## src/rtl/reg_file_sb.sv

```systemverilog
// Parametrised register file with write-through bypass, a late write-back port
// and a per-register pending scoreboard for read-after-write hazard stalls.
module reg_file_sb #(
  parameter int WIDTH    = 16,
  parameter int ADDR_W   = 2,
  parameter int ZERO_REG = 1,
  parameter int BYPASS   = 1
) (
  input  logic              clock,
  input  logic              reset,
  input  logic [ADDR_W-1:0] rr1,
  input  logic [ADDR_W-1:0] rr2,
  output logic [WIDTH-1:0]  rd1,
  output logic [WIDTH-1:0]  rd2,
  output logic              busy1,
  output logic              busy2,
  input  logic              regwrite,
  input  logic [ADDR_W-1:0] wr,
  input  logic [WIDTH-1:0]  wd,
  input  logic              wb_valid,
  input  logic [ADDR_W-1:0] wb_addr,
  input  logic [WIDTH-1:0]  wb_data,
  input  logic              reserve,
  input  logic [ADDR_W-1:0] reserve_addr,
  output logic [ADDR_W:0]   pend_count
);

  localparam int NREGS = 2 ** ADDR_W;

  logic [WIDTH-1:0]  regs_r [NREGS];
  logic [NREGS-1:0]  pending_r;
  logic [NREGS-1:0]  pending_nxt_s;
  logic [ADDR_W:0]   pend_count_r;
  logic              we_s;
  logic              wbe_s;
  logic              rse_s;
  logic [WIDTH-1:0]  rd1_s;
  logic [WIDTH-1:0]  rd2_s;
  logic              busy1_s;
  logic              busy2_s;

  function automatic logic [ADDR_W:0] popcount(input logic [NREGS-1:0] v);
    logic [ADDR_W:0] c;
    c = '0;
    for (int i = 0; i < NREGS; i++) begin
      c = c + {{ADDR_W{1'b0}}, v[i]};
    end
    return c;
  endfunction

  function automatic logic is_zero_reg(input logic [ADDR_W-1:0] a);
    return (ZERO_REG != 0) && (a == {ADDR_W{1'b0}});
  endfunction

  // Effective enables: anything aimed at the hardwired zero register is dropped.
  always_comb begin
    we_s  = regwrite && !is_zero_reg(wr);
    wbe_s = wb_valid && !is_zero_reg(wb_addr);
    rse_s = reserve  && !is_zero_reg(reserve_addr);
  end

  // Pending next state: the reservation is applied after the clear so it wins.
  always_comb begin
    pending_nxt_s = pending_r;
    if (wbe_s) begin
      pending_nxt_s[wb_addr] = 1'b0;
    end else begin
      pending_nxt_s = pending_nxt_s;
    end
    if (rse_s) begin
      pending_nxt_s[reserve_addr] = 1'b1;
    end else begin
      pending_nxt_s = pending_nxt_s;
    end
  end

  // Register array; primary port beats the late port on an address collision.
  always_ff @(posedge clock) begin
    for (int i = 0; i < NREGS; i++) begin
      if (reset) begin
        regs_r[i] <= '0;
      end else if (we_s && (wr == ADDR_W'(i))) begin
        regs_r[i] <= wd;
      end else if (wbe_s && (wb_addr == ADDR_W'(i))) begin
        regs_r[i] <= wb_data;
      end else begin
        regs_r[i] <= regs_r[i];
      end
    end
  end

  // Scoreboard and its registered population count.
  always_ff @(posedge clock) begin
    if (reset) begin
      pending_r    <= '0;
      pend_count_r <= '0;
    end else begin
      pending_r    <= pending_nxt_s;
      pend_count_r <= popcount(pending_nxt_s);
    end
  end

  // Read port 1 priority mux: zero rule, primary bypass, late bypass, storage.
  always_comb begin
    if (is_zero_reg(rr1)) begin
      rd1_s   = '0;
    end else if ((BYPASS != 0) && regwrite && (wr == rr1)) begin
      rd1_s   = wd;
    end else if ((BYPASS != 0) && wb_valid && (wb_addr == rr1)) begin
      rd1_s   = wb_data;
    end else begin
      rd1_s   = regs_r[rr1];
    end
    if (is_zero_reg(rr1)) begin
      busy1_s = 1'b0;
    end else if ((BYPASS != 0) && wb_valid && (wb_addr == rr1)) begin
      busy1_s = 1'b0;
    end else begin
      busy1_s = pending_r[rr1];
    end
  end

  // Read port 2 priority mux, identical to port 1.
  always_comb begin
    if (is_zero_reg(rr2)) begin
      rd2_s   = '0;
    end else if ((BYPASS != 0) && regwrite && (wr == rr2)) begin
      rd2_s   = wd;
    end else if ((BYPASS != 0) && wb_valid && (wb_addr == rr2)) begin
      rd2_s   = wb_data;
    end else begin
      rd2_s   = regs_r[rr2];
    end
    if (is_zero_reg(rr2)) begin
      busy2_s = 1'b0;
    end else if ((BYPASS != 0) && wb_valid && (wb_addr == rr2)) begin
      busy2_s = 1'b0;
    end else begin
      busy2_s = pending_r[rr2];
    end
  end

  assign rd1        = rd1_s;
  assign rd2        = rd2_s;
  assign busy1      = busy1_s;
  assign busy2      = busy2_s;
  assign pend_count = pend_count_r;

endmodule
```

## config.mk

```make
export PLATFORM = ihp-sg13g2
export DESIGN_NAME = reg_file_sb
export DESIGN_NICKNAME = d
export VERILOG_FILES = /design/src/rtl/reg_file_sb.sv
export SDC_FILE = /design/constraint.sdc
export NUM_CORES = 1
export LEC_CHECK = 0
export ABC_AREA = 1
export BUFFER_PORTS_ARGS = -buffer_cell sg13g2_buf_2
export CAP_MARGIN = 15
export CORE_MARGIN = 25
export CORE_UTILIZATION = 30
export DETAILED_ROUTE_END_ITERATION = 7
export MAX_ROUTING_LAYER = Metal4
export PLACE_DENSITY = 0.47
export RECOVER_POWER = 50
export SYNTH_ARGS = -nofsm -noshare
export SYNTH_HDL_FRONTEND = slang
export SYNTH_SLANG_ARGS = --single-unit
```

## constraint.sdc

```tcl
create_clock -name clock -period 1.7 [get_ports clock]
set_input_delay 0.34 -clock clock [delete_from_list [all_inputs] [get_ports clock]]
set_output_delay 0.34 -clock clock [all_outputs]
set_load 0.02 [all_outputs]
```

==> results of run 1 <==
[flip-flops by register name (all words and copies together) (netlist names)]
| register | count |
|---|---|
| pend_count | 3 |
| pending_r | 3 |
| regs_r | 48 |
[logic make-up (layout without fill, tap and decap cells)]
logic type,count (synthesis),in the layout,synth area share
AND/OR/NAND/NOR,305,305,0.302
AO/OA/AOI/OAI,187,187,0.238
buffers and inverters,133,258,0.114
flip-flops,54,54,0.331
XOR/XNOR,7,7,0.0127
other,2,55,0.00182
[power by group]
part	total [mW]	switching (mW)	internal [mW]
Combinational	0.700	0.446	0.254
Sequential	1.83	0.0201	1.81
Clock	0.726	0.331	0.394
Total	3.25	0.798	2.45
[final timing paths]
kind | to | slack [ps] | cells past startpoint
hold reg to reg | regs_r[2][4]$_SDFFCE_PN0P_ | 290 | 2
setup / recovery | rd2[3] | 60 | 9
hold / removal | pending_r[2]$_SDFF_PP0_ | 290 | 2
setup reg to reg | pend_count[0]$_SDFF_PP0_ | 950 | 5
[area by class of cell]
type                            count  area share
Clock buffer                        9      0.0221
Clock inverter                      2     0.00113
Inverter                           90      0.0515
Multi-Input combinational cell    499       0.458
Sequential cell                    54       0.275
Tie cell                           55      0.0415
Timing Repair Buffer              157       0.151
[through the flow]
step / instances / setup WS (ps) / hold WS (ps) / instance area [sq um] / setup TNS (ps)
finish: 866 / 62.4 / 289 / 9620 / 0
global route: 866 / -27.0 / 277 / 9620 / -83.4
CTS: 865 / 7.58 / 271 / 9600 / 0
detailed placement: 854 / 8.83 / 285 / 9380 / 0
global placement: 854 / 38.3 / 284 / 9380 / 0
floorplan: 741 / 252 / 271 / 8370 / 0
[cells in the mapped netlist, drive strengths merged (3+ instances only)]
cell and count:
nand2 209, inv 90, a21oi 86, dfrbpq 54, nand3 53, o21ai 50, buf 43, a21o 32
a22oi 19, nand2b 16, nor2 16, nor3 7, xnor2 4, and2 3, xor2 3
[routing by layer]
layer,track usage,vias to the layer above,share of wire
Metal5,-,-,0
Metal1,-,2561,-
Metal4,0.000969,0,0.035
Metal2,0.171,2243,0.50
Metal3,0.125,131,0.47
[cell usage in the layout (no fill, tap or decap)]
| cell type | n |
|---|---|
| nand2_1 | 204 |
| buf_2 | 97 |
| inv_1 | 89 |
| a21oi_1 | 76 |
| dfrbpq_1 | 54 |
| tiehi | 54 |
| nand3_1 | 53 |
| o21ai_1 | 50 |
| buf_1 | 47 |
| a21o_1 | 32 |
| a22oi_1 | 19 |
| nand2b_1 | 16 |
| nor2_1 | 14 |
| buf_8 | 14 |
| a21oi_2 | 10 |
| buf_4 | 8 |
| nand2_2 | 5 |
| nor3_1 | 5 |
| xnor2_1 | 4 |
| xor2_1 | 3 |
| inv_2 | 3 |
| and2_1 | 3 |
| nor2_2 | 2 |
| nor3_2 | 2 |
| nor2b_1 | 1 |
| tielo | 1 |
[timing repair]
item,in CTS,in global routing
resized for setup,0,18
setup buffers,0,1
setup endpoints to repair,0,31
==> metrics.txt, run 1 <==
Top cell by count, worst path=buf_2; Leak=1030 nW; Max-cap violations=0; clock buffer count from CTS=9; syn_area_per_cell=11.6 sq um; CTS Hold Bufs=0; cell accounting for the most synthesized area=dfrbpq_1; P&R area growth vs syn=20.5%; R2R Path Start=pending_r[1]$_SDFF_PP0_; Ports=84; Synth cell types=26; Cells after Synth=688; vias per cell=5.70; worst slew pin tran=between 200 and 300 ps; Post-Syn Area=7980 sq um; register area share after synthesis=0.331; final setup vio count=0; drc violations=0; PD cells=338 nW/um^2; flops & latches, synth=54; Finished Core Util=0.373; latest clock arrival within the worst-skew pair=190 ps; fin. max-slew vios=0; Chip Width=roughly 210 um; HP Class=input port to flip-flop; Max stage delay on crit path=approximately 120 ps; Total Nets Final=913; sequential cell area=2650 sq um; die height=between 200 and 250 um; DR vias=approximately 4900; Well Taps=0; hold path startpoint=reset; Metal2 WL=12200 um; overall global routing resource usage=0.101; max-fanout violation count=0; Metal3 routed WL=11500 um; Slew HR=0.883; Synth top area share=0.331; router iterations before antenna repair=4; top cells by area, synth=dfrbpq_1 (33%), nand2_1 (19%), a21oi_1 (8.6%), nand3_1 (6.0%), inv_1 (5.9%); Crit-path slowest cell=buf_1; first-pass GRT wire length=approximately 37000 um; synth warn=1; Crit Path Category=input port to output pin; final wirelength=24600 um; # clock sinks=54; CP delay by family, top=buffers and inverters; diodes inserted=0; CP Launch Type=input port; Design Power=3.25 mW; Clock Path Buffers=2; die area=45400 sq um; critical-path cell list=buf_1 -> xnor2_1 -> nand3_1 -> buf_4 -> buf_2 -> buf_2 -> a21oi_1 -> a21oi_1 -> buf_2; Clock Tree Root=buf_8; maximum vdd drop=roughly 0.0074 V; CTS tree=done; FP Rows=42; CP Max Fanout=7; CTS H-tree lvls=3; CP Launch Point=wb_addr[1]; top_reg_cell synth=dfrbpq_1; Port Buffers=between 80 and 90; GR Overflow Total=0; Worst setup EP type=output pin; Crit path arrival time=1300 ps; Multi-input gate area=4400 sq um; DP HPWL=20000 um; largest net degree at the start of global routing=9; layout cell share with drive strength beyond 1=0.163; Placer Congestion=0.643; fin crit share=0.963; fmax=0.611 GHz; outcome=completed; Buf/Inv on CP=5; FILL cells=1793; area of the core=25800 sq um; initial antenna violation count=0; WL/cell=28.4 um; Metal4 WL=871 um; DRT iter0 DRCs=265; Initial Utilization=0.310; clock skew=4.50 ps; Detail Route Antenna Nets=0; clock-pin slew on the worst setup and hold paths=40 ps; Hold Vio Cnt, Final=0; worst path required time=1360 ps; minimum clock period=1640 ps; vias in the first global route=~5100
Note: power is estimated with default switching activity, not from simulation.
==> inputs of run 2 (changes only) <==
--- a/config.mk
+++ b/config.mk
@@ -14,6 +14,7 @@
 export MAX_ROUTING_LAYER = Metal4
 export PLACE_DENSITY = 0.47
 export RECOVER_POWER = 50
+export REMOVE_ABC_BUFFERS = 1
 export SYNTH_ARGS = -nofsm -noshare
 export SYNTH_HDL_FRONTEND = slang
 export SYNTH_SLANG_ARGS = --single-unit
==> run 2 against run 1 <==
Against the previous run: setup slack gained 12 ps; largest cell class unchanged; fmax up 0.75%; largest power group unchanged; first-iteration DRC count fell by 3.0%; critical path type unchanged.
==> metrics.txt, run 2 (same netlist as run 1, synthesis figures left out) <==
worst path required time=1360 ps (about the same); first-pass GRT wire length=36500 um (-1.2%); P&R area growth vs syn=19.7%; DR vias=5030 (+1.9%); fmax=0.615 GHz (+0.75%); CTS H-tree lvls=3 (unchanged); maximum vdd drop=0.00601 V (-19%); minimum clock period=1630 ps (-12.1 ps); Finished Core Util=0.371 (-0.00232); overall global routing resource usage=0.0998 (-0.00136); max-fanout violation count=0 (unchanged); final instance area=9560 sq um (-0.62%); Chip Width=213 um (unchanged); DRT iter0 DRCs=257 (-3.0%); HP Class=flip-flop to flip-flop; DP HPWL=20100 um (+0.46%); Detail Route Antenna Nets=0 (unchanged); Post-DP Area=9330 sq um (-0.52%); fin. max-slew vios=0 (unchanged); fin crit share=0.956 (-0.00713); final wirelength=24600 um (+0.12%); power share of the clock group=0.227 (+0.004); R2R Path Start=pending_r[1]$_SDFF_PP0_; Metal2 WL=12400 um (+1.5%); CTS Hold Bufs=0 (unchanged); most common cell after layout, fill and taps aside=nand2_1; final setup vio count=0 (unchanged); Metal3 routed WL=11300 um (-2.1%); WL/cell=28.4 um (+0.12%); Min Hold Slack=293 ps (+4.09 ps); Net Sw Power=805 uW (+0.98%); vias in the first global route=5149 (+1.0%); Well Taps=0 (unchanged); largest reg by FF count=regs_r; most frequent cells in the layout=nand2_1 (206), buf_2 (91), inv_1 (88); Crit path arrival time=1290 ps (about the same); CP Launch Type=input port; Worst setup EP type=output pin; GR Overflow Total=0 (unchanged); final worst setup slack=74.6 ps (+12.1 ps); CP Launch Point=rr1[1]; Setup crit end=rd1[1]; register-to-register setup slack=990 ps (+40 ps); Slew HR=0.844 (-0.0390); Placer Congestion=0.630 (-2.1%); router iterations before antenna repair=6 (+2); R2R Path End=pend_count[0]$_SDFF_PP0_; Clock Tree Root=buf_8; Initial Utilization=0.310 (unchanged); Total Nets Final=913 (unchanged); drc violations=0 (unchanged); Pint=2.44 mW (-0.48%); clock skew=0.703 ps (-3.80 ps); die height=213 um (unchanged); Port Buffers=83 (unchanged); Leak=1030 nW (-0.40%); PD cells=340 nW/um^2 (+0.50%); clock-pin slew on the worst setup and hold paths=30 ps (about the same); Ports=84 (unchanged); Flop pwr share=0.562 (about the same); Comb power frac=0.211 (-0.004); outcome=completed; die area=45400 sq um (unchanged); max reg flops=48 (unchanged); # clock sinks=54 (unchanged); CP Max Fanout=8 (+1); area of the core=25800 sq um (unchanged); Hold Vio Cnt, Final=0 (unchanged); worst r2r path cells=5 (unchanged); largest net degree at the start of global routing=9 (unchanged); initial antenna violation count=0 (unchanged); pre-CTS WS=-7.15 ps (-16.0 ps); vias per cell=5.81 (+1.9%); latest clock arrival within the worst-skew pair=180 ps (about the same); clock buffer count from CTS=9 (unchanged); CTS tree=done; Clock Path Buffers=2 (unchanged); Metal4 WL=963 um (+11%); worst slew pin tran=390 ps (+97.7 ps); Sw Ratio=0.248 (+0.00271); diodes inserted=0 (unchanged); layout cell share with drive strength beyond 1=0.149 (-0.0139); Max-cap violations=0 (unchanged); Crit Path Category=input port to output pin; FP Rows=42 (unchanged)
-- run 2: cell types whose count changed in the layout (fill, tap and decap cells not counted), moves of 2 or more --
cell     change
buf_1       +12
buf_2        -6
buf_4        -5
nand2_1      +2
nand2_2      -2
-- run 2: stage by stage --
| stage | power (mW) | setup TNS, ps | cells |
|---|---|---|---|
| global route | 3.41 | -14.6 | 866 |
| detailed placement | 2.53 | -7.15 | 854 |
| global placement | 2.52 | 0 | 854 |
| CTS | 3.28 | 0 | 865 |
| finish | 3.25 | 0 | 866 |
| floorplan | 2.20 | 0 | 698 |
-- run 2: power by group through the flow --
| stage | sequential (mW) | combinational (mW) | clock [mW] |
|---|---|---|---|
| after global placement | 1.84 | 0.678 | 0 |
| after CTS | 1.83 | 0.686 | 0.763 |
| final | 1.83 | 0.686 | 0.738 |
| after global routing | 1.83 | 0.762 | 0.813 |
| after detailed placement | 1.84 | 0.683 | 0 |
| after floorplan | 1.84 | 0.359 | 0 |
-- run 2: how the worst min path moves through the flow --
stage	depth (start not counted)	startpoint	slack, ps	endpoint
2_1_floorplan	2	regs_r[2][0]$_SDFFCE_PN0P_	270	regs_r[2][0]$_SDFFCE_PN0P_
3_3_place_gp	2	regs_r[2][15]$_SDFFCE_PN0P_	280	regs_r[2][15]$_SDFFCE_PN0P_
3_5_place_dp	2	regs_r[2][4]$_SDFFCE_PN0P_	290	regs_r[2][4]$_SDFFCE_PN0P_
4_1_cts	2	reset	290	pending_r[3]$_SDFF_PP0_
5_1_grt	2	reset	290	pending_r[3]$_SDFF_PP0_
6_report	2	regs_r[2][4]$_SDFFCE_PN0P_	290	regs_r[2][4]$_SDFFCE_PN0P_
-- run 2: per-layer routing --
| layer | share of wire | vias up | global-route usage |
|---|---|---|---|
| Metal1 | - | 2560 | - |
| Metal2 | 0.50 | 2321 | 0.171 |
| Metal3 | 0.46 | 149 | 0.120 |
| Metal4 | 0.039 | 0 | 0.00271 |
| Metal5 | 0 | - | - |
-- run 2: what timing repair did --
item,CTS,global route
resized for setup,1,6
pin swaps,0,1
setup endpoints to repair,1,18
setup buffers,0,1
-- run 2: worst max-delay path, cell delays in order --
cell	delay, ps
buf_2	120
xnor2_1	120
nand2_1	70
nor2_2	70
buf_8	100
buf_1	170
a21o_1	150
a21oi_1	40
buf_2	110
-- run 2: area by class of cell --
type                    count  area [sq um]
tie cells                  55           399
inverters                  90           501
multi-input cells         499          4400
fillers                  1811         16200
clock buffers               9           212
clock inverters             2          10.9
flip-flops and latches     54          2650
repair buffers            157          1390
==> inputs of run 3 (changes only) <==
--- a/config.mk
+++ b/config.mk
@@ -8,6 +8,7 @@
 export ABC_AREA = 1
 export BUFFER_PORTS_ARGS = -buffer_cell sg13g2_buf_2
 export CAP_MARGIN = 15
+export CORE_ASPECT_RATIO = 1.4
 export CORE_MARGIN = 25
 export CORE_UTILIZATION = 30
 export DETAILED_ROUTE_END_ITERATION = 7
==> run 3 against run 2 <==
Against the previous run: sequential share of layout area decreased by 0.37 points; design area increased by 1.3%; via count is 0.97% lower; global-route usage grew 0.20 points; critical path depth rose by 1; combinational power increased by 2%.
==> metrics.txt, run 3 (same netlist as run 1, synthesis figures left out) <==
Crit path arrival time=1270 ps (-20 ps); diodes inserted=0 (unchanged); CP Max Fanout=8 (unchanged); CTS tree=done; DP HPWL=20000 um (-0.24%); Buf/Inv on CP=6 (+2); minimum clock period=1610 ps (-11.1 ps); Port Buffers=83 (unchanged); Detail Route Antenna Nets=0 (unchanged); Placer Congestion=0.615 (-2.4%); Max-cap violations=0 (unchanged); clock buffer count from CTS=9 (unchanged); DRT iter0 DRCs=321 (+25%); clock-pin slew on the worst setup and hold paths=40 ps (about the same); fin. max-slew vios=0 (unchanged); die area=45700 sq um (+0.51%); latest clock arrival within the worst-skew pair=180 ps (about the same); outcome=completed; largest reg by FF count=regs_r; max-fanout violation count=0 (unchanged); CP Launch Type=input port; Non-Filler Instances=871 (+0.58%); # clock sinks=54 (unchanged); PD cells=336 nW/um^2 (-1.1%); fin crit share=0.950 (-0.00655); register-to-register setup slack=990 ps (about the same); Crit Path Category=input port to output pin; router iterations before antenna repair=4 (-2); HP Class=flip-flop to flip-flop; Ports=84 (unchanged); Crit-path slowest cell=a21oi_1; worst path required time=1360 ps (about the same); most frequent cells in the layout=nand2_1 (205), buf_2 (99), inv_1 (88); P&R area growth vs syn=21.4%; die height=243 um (+14%); area of the core=25900 sq um (+0.73%); DR vias=4981 (-0.97%); clock skew=1.97 ps (+1.27 ps); CTS H-tree lvls=3 (unchanged); final setup vio count=0 (unchanged); Initial Utilization=0.308 (-0.00225); WL/cell=28.5 um (+0.22%); FP Rows=50 (+19%); critical-path cell list=buf_2 -> buf_8 -> inv_2 -> nand2_1 -> nand3_1 -> buf_2 -> buf_1 -> a21oi_1 -> a21oi_1 -> buf_2; CTS Hold Bufs=0 (unchanged); Chip Width=188 um (-12%); layout cell share with drive strength beyond 1=0.169 (+0.0198); overall global routing resource usage=0.102 (+0.00197); vias per cell=5.72 (-1.5%); most common cell after layout, fill and taps aside=nand2_1; Clock Path Buffers=2 (unchanged); Max stage delay on crit path=130 ps (-40 ps); first-pass GRT wire length=37100 um (+1.7%); GR Overflow Total=0 (unchanged); Hold Vio Cnt, Final=0 (unchanged); Cells after DPL=857 (+0.35%); Min Hold Slack=295 ps (+1.54 ps); Total Nets Final=918 (+0.55%); Worst setup EP type=output pin; maximum vdd drop=0.00917 V (+53%); final wirelength=24800 um (+0.80%); Clock Tree Root=buf_8; vias in the first global route=5071 (-1.5%); Top cell by count, worst path=buf_2; fmax=0.619 GHz (+0.69%); worst slew pin tran=331 ps (-58.7 ps); Well Taps=0 (unchanged); initial antenna violation count=0 (unchanged); max reg flops=48 (unchanged); drc violations=0 (unchanged); unrepaired setup endpoints after global routing=yes; Slew HR=0.868 (+0.0234); largest net degree at the start of global routing=9 (unchanged); CP delay by family, top=buffers and inverters; Leak=1030 nW (+0.41%)
## run 3: final timing paths
check                                            startpoint                          end  cells after the start
worst max register to register      pending_r[1]$_SDFF_PP0_     pend_count[0]$_SDFF_PP0_                      5
worst max-delay path                                 rr2[0]                       rd2[6]                     10
worst min register to register  regs_r[2][15]$_SDFFCE_PN0P_  regs_r[2][15]$_SDFFCE_PN0P_                      2
worst min-delay path            regs_r[2][15]$_SDFFCE_PN0P_  regs_r[2][15]$_SDFFCE_PN0P_                      2
## run 3: what timing repair did
action | in CTS | in global routing
setup endpoints to repair | 0 | 27
resized for setup | 0 | 11
setup buffers | 0 | 3
## run 3: cell type report
cell class / count / area (sq um)
fill: 1833 / 16300
multi-input combinational: 499 / 4420
sequential: 54 / 2650
timing repair buffer: 162 / 1500
inverter: 90 / 497
tie: 55 / 399
clock buffer: 9 / 212
clock inverter: 2 / 10.9
## run 3: report_power, final
group | switching [mW] | internal, mW
Sequential | 0.0187 | 1.81
Clock | 0.333 | 0.394
Combinational | 0.446 | 0.255
## run 3: layer usage
layer / track usage / vias up / wire (um)
Metal5: - / - / 0
Metal3: 0.118 / 147 / 11200
Metal4: 0.000587 / 0 / 882
Metal2: 0.182 / 2258 / 12700
Metal1: - / 2576 / -
## run 3: metrics by stage
step	setup WS [ps]	utilization	power, mW	TNS [ps]	cell area (sq um)
2_1_floorplan	15.3	-	2.20	0	7960
3_3_place_gp	31.4	0.363	2.54	0	9410
3_5_place_dp	24.8	0.363	2.54	0	9410
5_1_grt	-6.42	0.373	3.42	-6.42	9690
6_report	85.7	0.373	3.26	0	9690
4_1_cts	21.6	0.371	3.28	0	9630
## run 3: worst register-to-register path, stage delays in order, from the launching register on
cell and delay (ps):
dfrbpq_1 200, a21oi_1 120, nand2_1 110, nand3_1 60
nand2_1 50, nor2b_1 50
